This run uses the ASAP7 PDK with modified .lib files. The gates' delay, capacitance and power values were changed, so the results differ from those of the original ASAP7. The other PDK files (.lef, .gds, wire RC) are unchanged.

<file path="config.mk">
export PLATFORM = asap7
export DESIGN_NAME = enc8b10b_lanes
export DESIGN_NICKNAME = d
export VERILOG_FILES = /design/src/rtl/enc8b10b_lanes.sv
export SDC_FILE = /design/constraint.sdc
export NUM_CORES = 1
export LEC_CHECK = 0
export ABC_AREA = 1
export ABC_CLOCK_PERIOD_IN_PS = 445
export BC_NLDM_LIB_FILES = /design/modified/asap7sc7p5t_AO_RVT_FF_nldm_211120.lib /design/modified/asap7sc7p5t_INVBUF_RVT_FF_nldm_220122.lib /design/modified/asap7sc7p5t_OA_RVT_FF_nldm_211120.lib /design/modified/asap7sc7p5t_SIMPLE_RVT_FF_nldm_211120.lib /design/modified/asap7sc7p5t_SEQ_RVT_FF_nldm_220123.lib
export BUFFER_PORTS_ARGS = -buffer_cell BUFx4_ASAP7_75t_R
export CORE_UTILIZATION = 30
export CORNER = BC
export CTS_CLUSTER_SIZE = 30
export DETAILED_ROUTE_END_ITERATION = 10
export PLACE_DENSITY = 0.58
export SYNTH_ARGS = -nofsm -noshare
export SYNTH_HDL_FRONTEND = slang
export SYNTH_SLANG_ARGS = --single-unit
</file>
<file path="constraint.sdc">
# times in ps, capacitances in fF
create_clock -name clk -period 445 [get_ports clk]
set_input_delay 0 -clock clk [delete_from_list [all_inputs] [get_ports clk]]
set_output_delay 0 -clock clk [all_outputs]
set_load 5 [all_outputs]
</file>
<file path="src/rtl/enc8b10b_lanes.sv">
// Multi-lane clocked 8b/10b encoder with running disparity chained across lanes.
// Optional macro ENC8B10B_RD_FORCE_EN adds rd_force/rd_force_val to load the stored RD.
module enc8b10b_lanes #(
  parameter int LANES   = 1,
  parameter bit RD_INIT = 1'b0
) (
  input  logic                 clk,
  input  logic                 rst_n,
  input  logic                 in_valid,
  output logic                 in_ready,
  input  logic [8*LANES-1:0]   in_data,
  input  logic [LANES-1:0]     in_k,
  output logic                 out_valid,
  input  logic                 out_ready,
  output logic [10*LANES-1:0]  out_code,
  output logic [LANES-1:0]     out_kerr,
`ifdef ENC8B10B_RD_FORCE_EN
  input  logic                 rd_force,
  input  logic                 rd_force_val,
`endif
  output logic                 rd_out
);

  typedef struct packed {
    logic [9:0] code;
    logic       kerr;
    logic       rd;
  } lane_res_t;

  // RD- column of the 5B6B table; RD+ codes are the complements of the unbalanced ones and D.7
  function automatic logic [5:0] base6(input logic [4:0] x);
    case (x)
      5'd0:  base6 = 6'b100111;  5'd1:  base6 = 6'b011101;
      5'd2:  base6 = 6'b101101;  5'd3:  base6 = 6'b110001;
      5'd4:  base6 = 6'b110101;  5'd5:  base6 = 6'b101001;
      5'd6:  base6 = 6'b011001;  5'd7:  base6 = 6'b111000;
      5'd8:  base6 = 6'b111001;  5'd9:  base6 = 6'b100101;
      5'd10: base6 = 6'b010101;  5'd11: base6 = 6'b110100;
      5'd12: base6 = 6'b001101;  5'd13: base6 = 6'b101100;
      5'd14: base6 = 6'b011100;  5'd15: base6 = 6'b010111;
      5'd16: base6 = 6'b011011;  5'd17: base6 = 6'b100011;
      5'd18: base6 = 6'b010011;  5'd19: base6 = 6'b110010;
      5'd20: base6 = 6'b001011;  5'd21: base6 = 6'b101010;
      5'd22: base6 = 6'b011010;  5'd23: base6 = 6'b111010;
      5'd24: base6 = 6'b110011;  5'd25: base6 = 6'b100110;
      5'd26: base6 = 6'b010110;  5'd27: base6 = 6'b110110;
      5'd28: base6 = 6'b001110;  5'd29: base6 = 6'b101110;
      5'd30: base6 = 6'b011110;  default: base6 = 6'b101011;
    endcase
  endfunction

  function automatic logic [3:0] base4(input logic [2:0] y);
    case (y)
      3'd0: base4 = 4'b1011;  3'd1: base4 = 4'b1001;
      3'd2: base4 = 4'b0101;  3'd3: base4 = 4'b1100;
      3'd4: base4 = 4'b1101;  3'd5: base4 = 4'b1010;
      3'd6: base4 = 4'b0110;  default: base4 = 4'b1110;
    endcase
  endfunction

  function automatic lane_res_t encode_lane(input logic [7:0] d, input logic k, input logic rd_in);
    logic [4:0] x;
    logic [2:0] y;
    logic       kv;
    logic       flip6;
    logic       unbal4;
    logic       alt7;
    logic [5:0] c6;
    logic [3:0] c4;
    logic       rd;
    x  = d[4:0];
    y  = d[7:5];
    kv = k && ((x == 5'd28) ||
               ((y == 3'd7) && ((x == 5'd23) || (x == 5'd27) || (x == 5'd29) || (x == 5'd30))));
    c6    = (kv && (x == 5'd28)) ? 6'b001111 : base6(x);
    flip6 = ($countones(c6) != 3) || (x == 5'd7);
    if (rd_in && flip6) c6 = ~c6;
    rd     = rd_in ^ flip6;
    c4     = base4(y);
    unbal4 = ($countones(c4) != 2);
    alt7   = kv || (!rd && ((x == 5'd17) || (x == 5'd18) || (x == 5'd20))) ||
                   (rd && ((x == 5'd11) || (x == 5'd13) || (x == 5'd14)));
    // Neutral K.x.y (y = 1,2,5,6) use the opposite polarity to the data codes
    if (y == 3'd7) c4 = alt7 ? (rd ? 4'b1000 : 4'b0111) : (rd ? 4'b0001 : 4'b1110);
    else if (kv && !unbal4 && (y != 3'd3)) c4 = rd ? c4 : ~c4;
    else if (rd && (unbal4 || (y == 3'd3))) c4 = ~c4;
    encode_lane.code = {c6, c4};
    encode_lane.kerr = k && !kv;
    encode_lane.rd   = rd ^ unbal4;
  endfunction

  logic                rd_q;
  logic                rd_next;
  logic                accept;
  logic [10*LANES-1:0] enc_code;
  logic [LANES-1:0]    enc_kerr;

  assign in_ready = !out_valid || out_ready;
  assign accept   = in_valid && in_ready;
  assign rd_out   = rd_q;

  always_comb begin
    lane_res_t res;
    logic      rd_chain;
    res      = '0;
    rd_chain = rd_q;
    enc_code = '0;
    enc_kerr = '0;
    for (int n = 0; n < LANES; n++) begin
      res = encode_lane(in_data[8*n +: 8], in_k[n], rd_chain);
      enc_code[10*n +: 10] = res.code;
      enc_kerr[n]          = res.kerr;
      rd_chain             = res.rd;
    end
    rd_next = rd_chain;
  end

  always_ff @(posedge clk or negedge rst_n) begin
    if (!rst_n) begin
      out_valid <= 1'b0;
      out_code  <= '0;
      out_kerr  <= '0;
    end else if (accept) begin
      out_valid <= 1'b1;
      out_code  <= enc_code;
      out_kerr  <= enc_kerr;
    end else if (out_ready) begin
      out_valid <= 1'b0;
    end
  end

  // A forced load wins over the disparity produced by a beat accepted on the same edge
  always_ff @(posedge clk or negedge rst_n) begin
    if (!rst_n) begin
      rd_q <= RD_INIT;
`ifdef ENC8B10B_RD_FORCE_EN
    end else if (rd_force) begin
      rd_q <= rd_force_val;
`endif
    end else if (accept) begin
      rd_q <= rd_next;
    end
  end

endmodule

</file>
<file path="asap7_excerpts/config.mk">
# Some lines of asap7/config.mk
# A value set with ?= is a default, which the design's own settings replace.
export DONT_USE_CELLS          = *x1p*_ASAP7* *xp*_ASAP7*
export DONT_USE_CELLS          += SDF* ICG*
export PLACE_DENSITY ?= 0.60
export MIN_ROUTING_LAYER       ?= M2
export MIN_CLK_ROUTING_LAYER   ?= M4
export MAX_ROUTING_LAYER       ?= M7
</file>
<file path="asap7_excerpts/tech.lef">
# Some lines of asap7/lef/asap7_tech_1x_201209.lef
LAYER M1
  TYPE ROUTING ;
  DIRECTION VERTICAL ;
  PITCH 0.036 ;
  WIDTH 0.018 ;
END M1
LAYER M2
  TYPE ROUTING ;
  DIRECTION HORIZONTAL ;
  WIDTH 0.018 ;
  PITCH 0.045 0.036 ;
END M2
LAYER M3
  TYPE ROUTING ;
  DIRECTION VERTICAL ;
  PITCH 0.036 ;
  WIDTH 0.018 ;
END M3
LAYER M4
  TYPE ROUTING ;
  DIRECTION HORIZONTAL ;
  PITCH 0.048 ;
  WIDTH 0.024 ;
END M4
LAYER M5
  TYPE ROUTING ;
  DIRECTION VERTICAL ;
  PITCH 0.048 ;
  WIDTH 0.024 ;
END M5
LAYER M6
  TYPE ROUTING ;
  DIRECTION HORIZONTAL ;
  PITCH 0.064 ;
  WIDTH 0.032 ;
END M6
LAYER M7
  TYPE ROUTING ;
  DIRECTION VERTICAL ;
  PITCH 0.064 ;
  WIDTH 0.032 ;
  TYPE ROUTING ;
  DIRECTION VERTICAL ;
END M7
# Some lines of asap7/lef/asap7sc7p5t_28_R_1x_220121a.lef
SITE asap7sc7p5t
  CLASS CORE ;
  SIZE 0.054 BY 0.270 ;
END asap7sc7p5t
</file>
<file path="asap7_excerpts/setRC.tcl">
# Some lines of asap7/setRC.tcl
# kohm/um and fF/um, for estimates until the routed wires are extracted.
set_layer_rc -layer M2 -resistance 4.62311E-02 -capacitance 1.84542E-01
set_layer_rc -layer M3 -resistance 3.63251E-02 -capacitance 1.53955E-01
set_layer_rc -layer M4 -resistance 2.03083E-02 -capacitance 1.89434E-01
set_layer_rc -layer M5 -resistance 1.93005E-02 -capacitance 1.71593E-01
set_layer_rc -layer M6 -resistance 1.18619E-02 -capacitance 1.76146E-01
set_layer_rc -layer M7 -resistance 1.25311E-02 -capacitance 1.47030E-01
set_wire_rc -signal -resistance 3.23151E-02 -capacitance 1.73323E-01
set_wire_rc -clock -resistance 5.13971E-02 -capacitance 1.44549E-01
</file>
<file path="asap7_excerpts/modified/cells.lib">
/* modified .lib: these are not the original PDK's values */
/* Excerpt of the modified library that the flow read. It holds, for a selection of cell families,
   the type with the most total area after synthesis (run 1). It also covers part of the worst setup
   path after layout (run 1). Some of that path's arcs have their delay table, with only the index
   points near the path's slews and loads. Further tables are examples, with their first few index
   points only. Units and nominal conditions, the same in each file, are given once. Other cells,
   attributes and tables are omitted. */
/* /design/modified/asap7sc7p5t_AO_RVT_FF_nldm_211120.lib (modified) */
library (asap7sc7p5t_AO_RVT_FF_nldm_211120) {
  delay_model : table_lookup;
  capacitive_load_unit (1,ff);
  leakage_power_unit : "1pW";
  time_unit : "1ps";
  voltage_unit : "1V";
  input_threshold_pct_fall : 50;
  input_threshold_pct_rise : 50;
  nom_voltage : 0.77;
  output_threshold_pct_fall : 50;
  output_threshold_pct_rise : 50;
  slew_lower_threshold_pct_fall : 10;
  slew_lower_threshold_pct_rise : 10;
  slew_upper_threshold_pct_fall : 90;
  slew_upper_threshold_pct_rise : 90;
  lu_table_template (delay_template_7x7_x1) {
    variable_1 : input_net_transition;
    variable_2 : total_output_net_capacitance;
  }
  power_lut_template (power_template_7x7_x1) {
    variable_1 : input_transition_time;
    variable_2 : total_output_net_capacitance;
  }
  cell (AOI21x1_ASAP7_75t_R) {
    area : 0.11664;
    leakage_power () {
      value : 30.7012;
    }
    pin (Y) {
      direction : output;
      function : "(!A1 * !B) + (!A2 * !B)";
      timing () {
        related_pin : "A1";
        timing_sense : negative_unate;
        timing_type : combinational;
        cell_rise (delay_template_7x7_x1) {
          index_1 ("5, 10, 20");
          index_2 ("1.44, 2.88");
          values ( \
            "7.27279, 10.3405", \
            "8.15581, 11.2554", \
            "9.63033, 13.0643" \
          );
        }
      }
      internal_power () {
        related_pin : "B";
        when : "(!A1 * !A2)";
        rise_power (power_template_7x7_x1) {
          index_1 ("5, 10, 20");
          index_2 ("0.36, 0.72");
          values ( \
            "0.318304, 0.32299", \
            "0.312947, 0.315547", \
            "0.317107, 0.318037" \
          );
        }
      }
    }
    pin (A1) {
      direction : input;
      capacitance : 1.1778;
      rise_capacitance : 1.16212;
      fall_capacitance : 1.1778;
    }
    pin (A2) {
      direction : input;
      capacitance : 1.03528;
      rise_capacitance : 1.0344;
      fall_capacitance : 1.03528;
    }
    pin (B) {
      direction : input;
      capacitance : 1.17954;
      rise_capacitance : 1.17954;
      fall_capacitance : 1.17717;
    }
  }
}
/* /design/modified/asap7sc7p5t_INVBUF_RVT_FF_nldm_220122.lib (modified) */
library (asap7sc7p5t_INVBUF_RVT_FF_nldm_211120) {
  lu_table_template (delay_template_7x7_x1) {
    variable_1 : input_net_transition;
    variable_2 : total_output_net_capacitance;
  }
  cell (BUFx12f_ASAP7_75t_R) {
    area : 0.26244;
    leakage_power () {
      value : 360.083;
    }
    pin (Y) {
      direction : output;
      function : "A";
    }
    pin (A) {
      direction : input;
      capacitance : 2.6798;
      rise_capacitance : 2.6798;
      fall_capacitance : 2.67482;
    }
  }
  cell (BUFx4_ASAP7_75t_R) {
    area : 0.10206;
    pin (Y) {
      direction : output;
      function : "A";
      timing () {
        related_pin : "A";
        timing_sense : positive_unate;
        timing_type : combinational;
        cell_fall (delay_template_7x7_x1) {
          index_1 ("5, 10");
          index_2 ("11.52, 23.04");
          values ( \
            "23.4517, 30.1886", \
            "24.8786, 31.6261" \
          );
        }
      }
    }
    pin (A) {
      direction : input;
      capacitance : 0.599425;
      rise_capacitance : 0.599425;
      fall_capacitance : 0.598934;
    }
  }
  cell (INVx1_ASAP7_75t_R) {
    area : 0.04374;
    leakage_power () {
      value : 14.025;
    }
    pin (Y) {
      direction : output;
      function : "!A";
    }
    pin (A) {
      direction : input;
      capacitance : 0.512787;
      rise_capacitance : 0.512759;
      fall_capacitance : 0.512787;
    }
  }
  cell (INVx8_ASAP7_75t_R) {
    area : 0.1458;
    pin (Y) {
      direction : output;
      function : "!A";
      timing () {
        related_pin : "A";
        timing_sense : negative_unate;
        timing_type : combinational;
        cell_rise (delay_template_7x7_x1) {
          index_1 ("10, 20, 40");
          index_2 ("5.76, 11.52");
          values ( \
            "7.82269, 10.5016", \
            "10.1452, 13.6548", \
            "13.3708, 18.0058" \
          );
        }
      }
    }
    pin (A) {
      direction : input;
      capacitance : 3.84104;
      rise_capacitance : 3.84104;
      fall_capacitance : 3.83851;
    }
  }
}
/* /design/modified/asap7sc7p5t_OA_RVT_FF_nldm_211120.lib (modified) */
library (asap7sc7p5t_OA_RVT_FF_nldm_211120) {
  lu_table_template (delay_template_7x7_x1) {
    variable_1 : input_net_transition;
    variable_2 : total_output_net_capacitance;
  }
  power_lut_template (power_template_7x7_x1) {
    variable_1 : input_transition_time;
    variable_2 : total_output_net_capacitance;
  }
  cell (OAI21x1_ASAP7_75t_R) {
    area : 0.11664;
    leakage_power () {
      value : 72.3439;
    }
    pin (Y) {
      direction : output;
      function : "(!A1 * !A2) + (!B)";
      timing () {
        related_pin : "A2";
        timing_sense : negative_unate;
        timing_type : combinational;
        cell_fall (delay_template_7x7_x1) {
          index_1 ("5, 10, 20");
          index_2 ("0.72, 1.44, 2.88, 5.76, 11.52, 23.04");
          values ( \
            "4.72834, 5.87147, 8.11249, 12.5441, 21.3805, 39.0383", \
            "5.42072, 6.63962, 8.8925, 13.3435, 22.1722, 39.8601", \
            "6.44148, 7.81873, 10.2919, 14.9065, 23.7407, 41.4209" \
          );
        }
      }
      internal_power () {
        related_pin : "B";
        when : "(!A1 * A2)";
        rise_power (power_template_7x7_x1) {
          index_1 ("5, 10");
          index_2 ("0.72, 1.44, 2.88");
          values ( \
            "0.681463, 0.69464, 0.712967", \
            "0.665676, 0.673628, 0.690428" \
          );
        }
      }
    }
    pin (A1) {
      direction : input;
      capacitance : 1.14007;
      rise_capacitance : 1.14007;
      fall_capacitance : 1.12693;
    }
    pin (A2) {
      direction : input;
      capacitance : 0.992606;
      rise_capacitance : 0.991401;
      fall_capacitance : 0.992606;
    }
    pin (B) {
      direction : input;
      capacitance : 1.26858;
      rise_capacitance : 1.26801;
      fall_capacitance : 1.26858;
    }
  }
}
/* /design/modified/asap7sc7p5t_SIMPLE_RVT_FF_nldm_211120.lib (modified) */
library (asap7sc7p5t_SIMPLE_RVT_FF_nldm_250407) {
  lu_table_template (delay_template_7x7) {
    variable_1 : input_net_transition;
    variable_2 : total_output_net_capacitance;
  }
  cell (AND2x2_ASAP7_75t_R) {
    area : 0.08748;
    cell_leakage_power : 46.6086;
    leakage_power () {
      value : 46.6086;
    }
    pin (Y) {
      direction : output;
      function : "(A * B)";
      timing () {
        related_pin : "A";
        timing_sense : positive_unate;
        timing_type : combinational;
        cell_rise (delay_template_7x7) {
          index_1 ("5, 10, 20");
          index_2 ("1.44, 2.88, 5.76");
          values ( \
            "12.9006, 15.1096, 18.9201", \
            "13.7617, 15.9686, 19.774", \
            "15.2984, 17.517, 21.3338" \
          );
        }
      }
    }
    pin (A) {
      direction : input;
      capacitance : 0.51463;
      rise_capacitance : 0.51463;
      fall_capacitance : 0.504355;
    }
    pin (B) {
      direction : input;
      capacitance : 0.52508;
      rise_capacitance : 0.524286;
      fall_capacitance : 0.52508;
    }
  }
  cell (MAJx2_ASAP7_75t_R) {
    area : 0.13122;
    cell_leakage_power : 64.8677;
    leakage_power () {
      value : 64.8677;
    }
    pin (Y) {
      direction : output;
      function : "(A * B) + (A * C) + (B * C)";
      timing () {
        related_pin : "A";
        timing_sense : positive_unate;
        timing_type : combinational;
        cell_rise (delay_template_7x7) {
          index_1 ("5, 10");
          index_2 ("1.44, 2.88");
          values ( \
            "13.899, 16.0494", \
            "15.107, 17.254" \
          );
        }
      }
    }
    pin (A) {
      direction : input;
      capacitance : 0.574277;
      rise_capacitance : 0.574277;
      fall_capacitance : 0.574011;
    }
    pin (B) {
      direction : input;
      capacitance : 1.08811;
      rise_capacitance : 1.0785;
      fall_capacitance : 1.08811;
    }
    pin (C) {
      direction : input;
      capacitance : 0.937042;
      rise_capacitance : 0.934824;
      fall_capacitance : 0.937042;
    }
  }
  cell (NAND2x1_ASAP7_75t_R) {
    area : 0.08748;
    cell_leakage_power : 32.8603;
    leakage_power () {
      value : 32.8603;
    }
    pin (Y) {
      direction : output;
      function : "(!A) + (!B)";
    }
    pin (A) {
      direction : input;
      capacitance : 1.0574;
      rise_capacitance : 1.0574;
      fall_capacitance : 1.0244;
    }
    pin (B) {
      direction : input;
      capacitance : 1.05894;
      rise_capacitance : 1.05736;
      fall_capacitance : 1.05894;
    }
  }
  cell (NAND2x2_ASAP7_75t_R) {
    area : 0.1458;
    pin (Y) {
      direction : output;
      function : "(!A) + (!B)";
      timing () {
        related_pin : "A";
        timing_sense : negative_unate;
        timing_type : combinational;
        cell_rise (delay_template_7x7) {
          index_1 ("40, 80");
          index_2 ("1.44, 2.88, 5.76");
          values ( \
            "13.2657, 15.7968, 20.1401", \
            "18.2097, 21.5053, 27.215" \
          );
        }
      }
    }
    pin (A) {
      direction : input;
      capacitance : 2.05711;
      rise_capacitance : 2.05711;
      fall_capacitance : 1.99547;
    }
    pin (B) {
      direction : input;
      capacitance : 2.17732;
      rise_capacitance : 2.17359;
      fall_capacitance : 2.17732;
    }
  }
  cell (NOR2x1_ASAP7_75t_R) {
    area : 0.08748;
    cell_leakage_power : 20.6428;
    leakage_power () {
      value : 20.6428;
    }
    pin (Y) {
      direction : output;
      function : "(!A * !B)";
    }
    pin (A) {
      direction : input;
      capacitance : 1.06765;
      rise_capacitance : 1.0317;
      fall_capacitance : 1.06765;
    }
    pin (B) {
      direction : input;
      capacitance : 1.08211;
      rise_capacitance : 1.08211;
      fall_capacitance : 1.08019;
    }
  }
  cell (NOR2x2_ASAP7_75t_R) {
    area : 0.1458;
    pin (Y) {
      direction : output;
      function : "(!A * !B)";
      timing () {
        related_pin : "B";
        timing_sense : negative_unate;
        timing_type : combinational;
        cell_fall (delay_template_7x7) {
          index_1 ("10, 20");
          index_2 ("2.88, 5.76");
          values ( \
            "9.09486, 12.5847", \
            "11.4375, 15.5893" \
          );
        }
      }
    }
    pin (A) {
      direction : input;
      capacitance : 2.06614;
      rise_capacitance : 1.998;
      fall_capacitance : 2.06614;
    }
    pin (B) {
      direction : input;
      capacitance : 2.18205;
      rise_capacitance : 2.18205;
      fall_capacitance : 2.17791;
    }
  }
  cell (OR2x2_ASAP7_75t_R) {
    area : 0.08748;
    cell_leakage_power : 74.7593;
    leakage_power () {
      value : 74.7593;
    }
    pin (Y) {
      direction : output;
      function : "(A) + (B)";
      timing () {
        related_pin : "A";
        timing_sense : positive_unate;
        timing_type : combinational;
        cell_rise (delay_template_7x7) {
          index_1 ("5, 10, 20");
          index_2 ("1.44, 2.88");
          values ( \
            "15.7121, 18.3029", \
            "17.4288, 20.013", \
            "20.6645, 23.2485" \
          );
        }
      }
    }
    pin (A) {
      direction : input;
      capacitance : 0.470778;
      rise_capacitance : 0.460439;
      fall_capacitance : 0.470778;
    }
    pin (B) {
      direction : input;
      capacitance : 0.469074;
      rise_capacitance : 0.469074;
      fall_capacitance : 0.468606;
    }
  }
  cell (TIEHIx1_ASAP7_75t_R) {
    area : 0.04374;
    cell_leakage_power : 0.570798;
    leakage_power () {
      value : 0.570798;
    }
    pin (H) {
      direction : output;
      function : "1";
    }
  }
  cell (XOR2x1_ASAP7_75t_R) {
    area : 0.17496;
    cell_leakage_power : 61.2167;
    leakage_power () {
      value : 61.2167;
    }
    pin (Y) {
      direction : output;
      function : "(A * !B) + (!A * B)";
      timing () {
        related_pin : "A";
        timing_sense : non_unate;
        timing_type : combinational;
        cell_rise (delay_template_7x7) {
          index_1 ("5, 10, 20");
          index_2 ("0.72, 1.44");
          values ( \
            "7.59896, 9.44328", \
            "8.65742, 10.5101", \
            "10.2936, 12.435" \
          );
        }
      }
    }
    pin (A) {
      direction : input;
      capacitance : 1.29234;
      rise_capacitance : 1.29234;
      fall_capacitance : 1.28265;
    }
    pin (B) {
      direction : input;
      capacitance : 1.28966;
      rise_capacitance : 1.28966;
      fall_capacitance : 1.243;
    }
  }
}
/* /design/modified/asap7sc7p5t_SEQ_RVT_FF_nldm_220123.lib (modified) */
library (asap7sc7p5t_SEQ_RVT_FF_nldm_220123) {
  lu_table_template (delay_template_7x7) {
    variable_1 : input_net_transition;
    variable_2 : total_output_net_capacitance;
  }
  power_lut_template (passive_power_template_7x1) {
    variable_1 : input_transition_time;
  }
  cell (DFFASRHQNx1_ASAP7_75t_R) {
    area : 0.37908;
    leakage_power () {
      value : 122.029;
    }
    pin (QN) {
      direction : output;
      function : "IQN";
      timing () {
        related_pin : "CLK";
        timing_sense : non_unate;
        timing_type : rising_edge;
        cell_rise (delay_template_7x7) {
          index_1 ("5, 10");
          index_2 ("0.72, 1.44");
          values ( \
            "28.8162, 31.5711", \
            "29.998, 32.7608" \
          );
        }
      }
    }
    pin (CLK) {
      direction : input;
      capacitance : 0.483026;
      rise_capacitance : 0.483026;
      fall_capacitance : 0.48284;
      internal_power () {
        when : "(!D * !RESETN * !SETN * !QN)";
        rise_power (passive_power_template_7x1) {
          index_1 ("5, 10, 20");
          values ( \
            "0.398055, 0.392295, 0.386717" \
          );
        }
      }
    }
    pin (D) {
      direction : input;
      capacitance : 0.598492;
      rise_capacitance : 0.598492;
      fall_capacitance : 0.595691;
    }
    pin (RESETN) {
      direction : input;
      capacitance : 0.770793;
      rise_capacitance : 0.770793;
      fall_capacitance : 0.768291;
    }
    pin (SETN) {
      direction : input;
      capacitance : 1.11788;
      rise_capacitance : 1.11563;
      fall_capacitance : 1.11788;
    }
    ff (IQN,IQNN) {
      clear : "!SETN";
      clocked_on : "CLK";
      next_state : "!D";
      preset : "!RESETN";
    }
  }
}
</file>
The following results are with the modified .lib, not the original.
# Cells and area after synthesis (run 1), for the excerpt's cell types
[synth_cell_usage]
columns = ["lib_cell", "count", "area_um2"]
rows = [
  ["DFFASRHQNx1", 13, 4.928],
  ["OAI21x1", 27, 3.149],
  ["AOI21x1", 24, 2.799],
  ["NAND2x1", 29, 2.537],
  ["NOR2x1", 20, 1.750],
  ["XOR2x1", 8, 1.400],
  ["INVx1", 27, 1.181],
  ["BUFx12f", 4, 1.050],
  ["NAND2x2", 6, 0.875],
  ["NOR2x2", 5, 0.729],
  ["AND2x2", 4, 0.350],
  ["INVx8", 1, 0.146],
  ["MAJx2", 1, 0.131],
  ["BUFx4", 1, 0.102],
  ["OR2x2", 1, 0.087],
  ["TIEHIx1", 1, 0.044],
  ["types not in the excerpt (17)", 51, 5.788],
  ["all cells", 223, 27.046],
]

# Cell delays on the worst setup path of the routed design (run 1)
# With extracted wires. A load is pins plus wire; the timer also models wire resistance, so a delay can differ from the table's value at that load.
[layout_launch]
path_kind = "input to register"
input_arrival_ps = 0.0
[layout_arcs]
columns = ["lib_cell", "arc", "edge_in_out", "input_wire_delay_ps", "input_slew_ps", "output_load_fF", "cell_delay_ps", "t_out_ps"]
rows = [
  ["BUFx4", "A to Y", "fall to fall", 0.0, 0.1, 14.34, 23.2, 23.2],
  ["INVx8", "A to Y", "fall to rise", 0.6, 22.6, 7.32, 11.2, 35.0],
  ["NOR2x2", "B to Y", "rise to fall", 1.1, 14.8, 3.45, 10.9, 47.0],
  ["NAND2x1", "B to Y", "fall to rise", 0.1, 16.4, 1.32, 9.2, 56.3],
  ["OAI21x1", "B to Y", "rise to fall", 0.1, 12.3, 1.02, 6.9, 63.3],
  ["OAI21x1", "A2 to Y", "fall to rise", 0.1, 8.0, 8.58, 21.2, 84.5],
  ["OAI21x1", "B to Y", "rise to fall", 1.3, 44.2, 2.38, 14.0, 99.8],
  ["AOI21x1", "A1 to Y", "fall to rise", 0.2, 17.5, 2.10, 10.7, 110.7],
  ["NOR2x2", "A to Y", "rise to fall", 0.2, 16.3, 2.13, 10.7, 121.7],
  ["OAI21x1", "A2 to Y", "fall to rise", 0.1, 11.5, 2.12, 9.8, 131.6],
  ["OAI21x1", "A2 to Y", "rise to fall", 0.1, 14.1, 14.03, 26.2, 157.9],
  ["NAND2x2", "A to Y", "fall to rise", 0.9, 53.5, 5.47, 21.9, 180.7],
  ["OAI21x1", "B to Y", "rise to fall", 0.3, 25.3, 2.29, 11.3, 192.3],
  ["INVx2", "A to Y", "fall to rise", 0.1, 14.2, 1.05, 7.5, 199.9],
  ["OAI21x1", "A2 to Y", "rise to fall", 0.1, 8.2, 1.20, 5.9, 205.9],
  ["OAI21x1", "A1 to Y", "fall to rise", 0.1, 13.1, 0.64, 7.5, 213.5],
]
[layout_path_end]
arrival_ps = 213.5
required_ps = 461.0
path_slack_ps = 247.5

The following results are with the modified .lib, not the original.
==> results of run 1 <==
[flip-flops by register name (all words and copies together) (netlist names)]
signal,flops
out_valid,1
out_kerr,1
out_code,10
rd_out,1
[routing by layer]
metal	GRT usage (%)	vias to the layer above	routed length [um]
M7	0	-	0
M6	0	0	0
M5	1.088	0	9
M4	0.9017	8	19
M3	7.943	47	200
M2	11.27	945	200
M1	-	756	-
[final timing paths]
check / startpoint / endpoint / slack, ps / depth (start not counted)
max: in_data[0] / out_code[0] / 247 / 16
min: rst_n / out_code[6] / 2 / 3
max reg2reg: out_valid / out_kerr / 281 / 4
min reg2reg: out_kerr / out_kerr / 30 / 1
max in group asynchronous: rst_n / out_kerr / 434 / 3
min in group clk: in_k / out_kerr / 2 / 4
[what timing repair did]
| action | in CTS | in global routing |
|---|---|---|
| gates resized for setup | 0 | 0 |
| hold buffers | 4 | 0 |
| endpoints found under the hold margin | 15 | 0 |
[through the flow]
stage          hold WS, ps  instances  area (um^2)  setup slack [ps]
6_report             1.643        328        31.00             247.5
5_1_grt              1.616        328        31.00             235.1
4_1_cts              1.619        328        31.00             245.4
3_5_place_dp         11.08        320        30.44             217.1
3_3_place_gp         11.02        320        30.44             218.2
2_1_floorplan       -13.18        235        27.57             247.4
[cell usage after synthesis (2+ instances only)]
master / n
OAI21x1: 27
NAND3x1: 9
XOR2x2: 2
XOR2x1: 8
NAND2x1: 29
INVx4: 2
AND3x1: 4
DFFASRHQNx1: 13
NAND2x2: 6
AO21x1: 6
AND2x2: 4
INVx1: 27
INVx2: 8
NOR2x1: 20
AOI21x1: 24
BUFx12f: 4
OAI22x1: 2
OA21x2: 3
BUFx2: 2
AO21x2: 6
NOR2x2: 5
[cell type report]
type,instances,area (um^2)
fill,474,55.75
sequential,13,4.928
clock inverter,1,0.04374
timing repair buffer,30,2.945
inverter,40,2.231
clock buffer,3,0.2187
tie,13,0.5686
multi-input combinational,160,18.08
tap,68,1.983
[power by group through the flow]
stage | Combinational [mW] | Clock [mW] | Sequential (mW)
final | 0.268 | 0.0247 | 0.0855
after global routing | 0.280 | 0.0270 | 0.0864
after CTS | 0.271 | 0.0255 | 0.0858
after detailed placement | 0.270 | 0 | 0.0871
after global placement | 0.269 | 0 | 0.0868
after floorplan | 0.223 | 0 | 0.0862
[critical path: cells and delay by family]
| family | cells | cell delay (ps) |
|---|---|---|
| buffers and inverters | 3 | 42 |
| AO/OA/AOI/OAI | 9 | 113 |
| AND/OR/NAND/NOR | 4 | 53 |
[kinds of logic (layout without fill, tap and decap cells)]
logic type               count (synthesis)  count (layout)
AO/OA/AOI/OAI                           70              70
XOR/XNOR                                11              11
adder cells (fa/ha/maj)                  1               1
buffers and inverters                   49              74
flip-flops                              13              13
other                                    1              13
AND/OR/NAND/NOR                         78              78
==> results.toml, run 1 <==
[floorplan]
core_um2 = 86.75
pin_count = 27
dieHeight_um = 11.49
fp.dieArea_um2 = 132.1
die_w_um = 11.49
initial_core_util_pct = 31.18
rows = 34

[logic_synthesis]
yosysUniqueCellTypes = 33
synthSimpleGateAreaFrac_pct = 30.03
synth_top_area_share_pct = 18.22
synth_warnings = 1
synth_compound_area_share_pct = 29.38
synthAdderAreaFrac_pct = 0.4852
ys_ff_latch = 13
netlist_area_um2 = 27.05
synth-main-ff-cell = "DFFASRHQNx1"
syn_avg_cell_area_um2 = 0.1213
ys_top_cells_by_area = "DFFASRHQNx1, OAI21x1, AOI21x1"
synth_comb_area_leader = "simple AND/OR/NAND/NOR gates"
syn-instance-count = 223
synth_xor_xnor_area_share_pct = 6.954
yosysSeqAreaShare_pct = 18.22
yosys.area.top_type = "DFFASRHQNx1"
async_flop_share_pct = 100.0

[cells_and_area]
syn_to_final_growth_pct = 14.61
final_common_cell = "NAND2x1"
drive_gt1_share_pct = 28.85
fin_util_pct = 35.73
final_nets = 274
antenna_cells = 0
final_cell_mix = "NAND2x1, INVx1, OAI21x1, BUFx4, AOI21x1"

[worst_setup_path]
critPathMaxFanout = 10
cpMostUsedCell = "OAI21x1"
crit_path_end_kind = "flop"
crit_arrival_ps = 214
path_class = "in -> reg"
worstPathRequired_ps = 461
cpPeakStageDelay_ps = 26
crit_chain = "BUFx4 > INVx8 > NOR2x2 > NAND2x1 > OAI21x1 > OAI21x1 > OAI21x1 > AOI21x1 > NOR2x2 > OAI21x1 > OAI21x1 > NAND2x2 > OAI21x1 > INVx2 > OAI21x1 > OAI21x1"
cp-start-kind = "input port"
critPathSlowestCell = "OAI21x1"

[power_and_ir_drop]
leakagePower_nw = 8.923
p_per_area_nw_per_um2 = 12220
power_frac_comb_pct = 70.9
p_seq_share_pct = 22.6
clockPowerShare_pct = 6.5
power.switching_mw = 0.1552
switching_share_pct = 40.97
p_total_mw = 0.3787
ir_worst_vdd_v = 0.003562
internal_power_mw = 0.2235

[sta]
fmax_mhz = 5063
drv_slew = 0
finalCritPeriodShare_pct = 44.39
fin_setup_tns_ps = 0
final.min_clock_period_ps = 197.5
slew_headroom_pct = 64.55
tightest_slew_ps = 113.4
skew_ps = 1.372
finalHoldViolCount = 0
setup_viol = 0
rsz0062_at_grt = "no"

[drt]
wl_per_cell_um = 1.308
drc = 0
vias = 1756
avgViaCountPerCell = 5.354
drt_iter0_drc = 42
wl_um = 429
final_antenna_net_count = 0
drt_pass1_iterations = 3

[cts]
tritoncts = "built"
cts.htree.levels = 1
postCtsSetupBuffers = 0
clockRootBuffer = "BUFx2"
numCtsBuffers = 3
clock_path_buffers = 2
clkSinkCount = 13
path_clk_slew_ps = 14
clock_latency_ps = 27

[status]
status = "finished, final reports clean"

[placement]
place_hpwl_um = 380.2
place.gp.congestion = 0.6009
port_buffers = 26

[global_route]
grt_start_max_net_pins = 22
grt_pass1_wl_um = 792
grt_pass1_vias = 1731
grt_remaining_overflow = 0
grt.total_usage_pct = 4.344

[flow_run]
drv_cap = 0

[hold_path]
hp-class = "in -> async"
(Power assumes the default switching activity.)
==> run 2, diff against run 1 <==
ABC_CLOCK_PERIOD_IN_PS = 190   (was 445)
clock period = 190 ps   (was 445 ps; I/O delays follow)
The following results are with the modified .lib, not the original.
==> results.toml, run 2 (same netlist as run 1, synthesis figures left out) <==
[status]
status = "finished, final reports clean"

[worst_setup_path]
timing.rr.start = "rd_out"
crit_arrival_ps = 196
worstPathRequired_ps = 206
crit_path_end_kind = "flop"
crit_start = "in_data[1]"
r2r_cells = 7
cp-start-kind = "input port"
critPathMaxFanout = 7
path_class = "in -> reg"

[drt]
final_antenna_net_count = 0
drc = 0
wl_m4_um = 31
m3_length_um = 225
wl_per_cell_um = 1.263
drt_pass1_iterations = 2
drt-m2-wl_um = 191
wl_um = 456
drt_iter0_drc = 34
vias = 1917
avgViaCountPerCell = 5.310

[floorplan]
pin_count = 27
rows = 34
dieHeight_um = 11.49
die_w_um = 11.49
fp.dieArea_um2 = 132.1
initial_core_util_pct = 31.18
core_um2 = 86.75

[global_route]
grt_pass1_vias = 1816
grt_pass1_wl_um = 798
grt.total_usage_pct = 4.382
grt_remaining_overflow = 0
grt_start_max_net_pins = 14

[cts]
clock_latency_ps = 27
cts.htree.levels = 1
clock_path_buffers = 2
clkSinkCount = 13
tritoncts = "built"
path_clk_slew_ps = 14
numCtsBuffers = 3
clockRootBuffer = "BUFx2"

[cells_and_area]
fin_util_pct = 39.26
final_cell_mix = "BUFx3, NAND2x1, INVx1, OAI21x1, BUFx4"
fillers = 476
drive_gt1_share_pct = 36.86
regMostFlops = "out_code"
largest_register_ffs = 10
antenna_cells = 0
final_nets = 307
final_common_cell = "BUFx3"
syn_to_final_growth_pct = 25.93

[sta]
tightest_slew_ps = 64.55
finalHoldViolCount = 0
skew_ps = 1.535
finalCritPeriodShare_pct = 95.06
rsz0062_at_grt = "no"
setup_viol = 0
drv_slew = 0
final.min_clock_period_ps = 180.6
worst_slack_ps = 9.393
slew_headroom_pct = 79.83
fmax_mhz = 5537

[flow_run]
drv_cap = 0

[power_and_ir_drop]
internal_power_mw = 0.5576
clockPowerShare_pct = 6.3
power_frac_comb_pct = 72.2
leakagePower_nw = 10.85
p_seq_share_pct = 21.6
p_total_mw = 0.9293
power.switching_mw = 0.3717
switching_share_pct = 40.00
p_per_area_nw_per_um2 = 27290
ir_worst_vdd_v = 0.008209

[hold_path]
hp-class = "in -> async"

[placement]
place_hpwl_um = 407.4
pre_cts_ws_ps = -16.21
port_buffers = 26
place.gp.congestion = 0.5261
-- run 2: cell types whose count changed in the layout (fill, tap and decap cells not counted) --
cell,change
BUFx6f,+3
BUFx3,+30
-- run 2: worst paths after layout --
check                               to  slack, ps
setup / recovery           out_code[2]          9
hold / removal             out_code[2]          2
setup reg to reg           out_code[2]         49
hold reg to reg               out_kerr         30
max in group asynchronous  out_code[9]        179
min in group clk              out_kerr          2
-- run 2: per-layer routing --
metal / vias to the layer above / share of wire (%) / track usage [%]
M1: 823 / - / -
M2: 1024 / 42 / 10.33
M3: 61 / 49 / 8.861
M4: 9 / 6.8 / 1.112
M5: 0 / 1.5 / 0.9328
M6: 0 / 0 / 0
M7: - / 0 / 0
-- run 2: layout make-up --
type	count	area [um^2]	area share, %
clock inverters	1	0.04374	0.1284
inverters	40	2.231	6.550
well taps	68	1.983	5.822
repair buffers	63	6.007	17.64
tie cells	13	0.5686	1.670
clock buffers	3	0.2187	0.6421
multi-input cells	160	18.08	53.08
flip-flops and latches	13	4.928	14.47
-- run 2: power groups by stage --
stage	clock network, mW	logic, mW	registers (mW)
4_1_cts	0.0595	0.675	0.201
6_report	0.0582	0.671	0.201
3_3_place_gp	0	0.670	0.203
3_5_place_dp	0	0.672	0.204
5_1_grt	0.0623	0.695	0.202
2_1_floorplan	0	0.519	0.202
-- run 2: worst max-delay path, stage by stage --
cell and delay, ps:
BUFx4 20, INVx2 13, NAND2x1 10, OAI21x1 6
NAND2x1 8, OAI21x1 17, INVx4 12, NOR2x1 10
OAI21x1 10, NAND2x2 8, AOI21x1 12, NAND3x1 17
AOI21x1 13, INVx1 13, AOI21x1 9, OAI21x1 7
NAND2x1 7
-- run 2: per-stage QoR --
stage	setup TNS (ps)	area (um^2)	hold WS, ps	instances
2_1_floorplan	-20.23	27.57	-13.18	235
3_3_place_gp	-132.2	33.50	11.21	353
3_5_place_dp	-148.1	33.50	11.19	353
4_1_cts	0	34.06	1.906	361
5_1_grt	0	34.06	2.871	361
6_report	0	34.06	2.249	361
-- run 2: timing repair --
action / CTS / global route
resized for setup: 0 / 0
hold buffers: 4 / 0
endpoints found under the setup margin: 0 / 0
hold endpoints to repair: 15 / 0
setup buffers: 0 / 0
==> run 3, diff against run 2 <==
ABC_CLOCK_PERIOD_IN_PS = 170   (was 190)
REMOVE_ABC_BUFFERS = 1   (was unset)
clock period = 170 ps   (was 190 ps; I/O delays follow)
The following results are with the modified .lib, not the original.
==> results.toml, run 3 (same netlist as run 1, synthesis figures left out) <==
[status]
status = "finished, final reports clean"

[worst_setup_path]
crit_arrival_ps = 183
path_class = "in -> reg"
timing.rr.start = "rd_out"
crit_family = "XOR/XNOR gates"
cp-start-kind = "input port"
critPathSlowestCell = "XNOR2x2"
r2r_cells = 6
worstReg2RegEnd = "out_code[6]"
crit_chain = "BUFx4f > BUFx6f > NAND2x1 > OAI22x1 > OAI21x1 > XOR2x1 > XNOR2x2 > OAI21x1 > OAI21x1 > BUFx6f > XOR2x1 > NOR2x1 > AO21x2"
ff2ff_setup_slack_ps = 20
critPathBufInv = 3
cp.depth = 13
cpPeakStageDelay_ps = 29
critPathMaxFanout = 8
cpMostUsedCell = "OAI21x1"
worstPathRequired_ps = 186
crit_path_end_kind = "flop"

[cells_and_area]
fin_cells = 365
fillers = 469
final_nets = 311
syn_to_final_growth_pct = 32.13
antenna_cells = 0
multi_input_area_um2 = 18.72
final_cell_mix = "BUFx3, NAND2x1, OAI21x1, INVx1, AOI21x1"
regArea_um2 = 4.928
drive_gt1_share_pct = 40.74
fin_util_pct = 41.19
largest_register_ffs = 10
final_common_cell = "BUFx3"
regMostFlops = "out_code"

[floorplan]
rows = 34
dieHeight_um = 11.49
initial_core_util_pct = 31.18
fp.dieArea_um2 = 132.1
core_um2 = 86.75
pin_count = 27
die_w_um = 11.49

[power_and_ir_drop]
ir_worst_vdd_v = 0.009051
clockPowerShare_pct = 5.8
leakagePower_nw = 11.91
p_seq_share_pct = 20.7
power_frac_comb_pct = 73.5
power.switching_mw = 0.4363
internal_power_mw = 0.6602
p_per_area_nw_per_um2 = 30680
switching_share_pct = 39.79

[drt]
wl_per_cell_um = 1.227
drt_iter0_drc = 6
vias = 1882
wl_um = 448
avgViaCountPerCell = 5.156
final_antenna_net_count = 0
drt_pass1_iterations = 3
drc = 0

[sta]
setup_viol = 0
finalCritPeriodShare_pct = 98.33
slew_headroom_pct = 87.73
skew_ps = 1.360
final.min_clock_period_ps = 167.2
drv_slew = 0
tightest_slew_ps = 39.26
holdWs_ps = 1.064
finalHoldViolCount = 0
worst_slack_ps = 2.836
fmax_mhz = 5982
rsz0062_at_grt = "yes"

[global_route]
grt_start_max_net_pins = 17
grt.total_usage_pct = 4.514
grt_pass1_wl_um = 819
grt_remaining_overflow = 0
grt_pass1_vias = 1828

[cts]
clock_latency_ps = 27
clkSinkCount = 13
path_clk_slew_ps = 14
cts.htree.levels = 1
numCtsBuffers = 3
clockRootBuffer = "BUFx2"
clock_path_buffers = 2
tritoncts = "built"

[placement]
dpl.cell_count = 352
place_hpwl_um = 407.8
pre_cts_ws_ps = -36.48
place.gp.congestion = 0.6220
port_buffers = 26

[hold_path]
min_from = "in_valid"
hp-class = "in -> reg"
hold_path_depth = 4
hold_end = "out_code[0]"

[flow_run]
drv_cap = 0
==> run 3: cell count changes in the layout (fill, tap and decap cells not counted), sizes merged <==
cell	previous run	this run
BUF	66	70
==> run 3: how the worst max path moves through the flow <==
stage | to | startpoint | slack, ps
global placement | out_code[1] | in_data[0] | -34
detailed placement | out_code[1] | in_data[0] | -36
floorplan | out_code[0] | in_data[1] | -14
global route | out_code[8] | in_data[1] | -4
finish | out_code[6] | in_data[3] | 3
CTS | out_code[0] | in_data[0] | 0.9
==> run 3: through the flow <==
stage	power, mW	area [um^2]	TNS, ps
2_1_floorplan	0.7811	25.81	-111.9
3_3_place_gp	0.9778	33.48	-350.4
3_5_place_dp	0.9820	33.48	-374.4
4_1_cts	1.079	35.04	0
5_1_grt	1.137	35.74	-25.24
6_report	1.096	35.74	0
==> run 3: tightest hold or removal path: cells and delay by family <==
kind                   cells  cell delay, ps
and+or+nand+nor            2              20
buffers and inverters      1              13
AOI/OAI and AO/OA          1               4
==> run 3: power groups by stage <==
stage	clock network (mW)	registers, mW	logic [mW]
after floorplan	0	0.226	0.556
after global placement	0	0.227	0.750
after detailed placement	0	0.228	0.754
after CTS	0.0659	0.225	0.788
after global routing	0.0698	0.229	0.837
final	0.0638	0.227	0.806
==> run 3: per-layer routing <==
| metal | global-route usage, % | up-vias | routed length [um] |
|---|---|---|---|
| M1 | - | 825 | - |
| M2 | 11.29 | 991 | 195 |
| M3 | 8.517 | 55 | 216 |
| M4 | 0.9017 | 11 | 22 |
| M5 | 1.306 | 0 | 13 |
| M6 | 0 | 0 | 0 |
| M7 | 0 | - | 0 |
==> run 3: cell type report <==
cell class / instances / share of cell area [%]
flip-flops and latches: 13 / 13.79
inverters: 40 / 6.406
repair buffers: 67 / 19.54
well taps: 68 / 5.549
multi-input cells: 160 / 52.39
clock buffers: 3 / 0.6120
clock inverters: 1 / 0.1224
tie cells: 13 / 1.591
==> run 3: what timing repair did <==
action / CTS / global route
gates resized for setup: 14 / 8
endpoints found under the setup margin: 11 / 11
setup buffers: 4 / 2
gates cloned: 0 / 0
hold buffers: 4 / 0
endpoints found under the hold margin: 15 / 0
pin swaps: 11 / 27
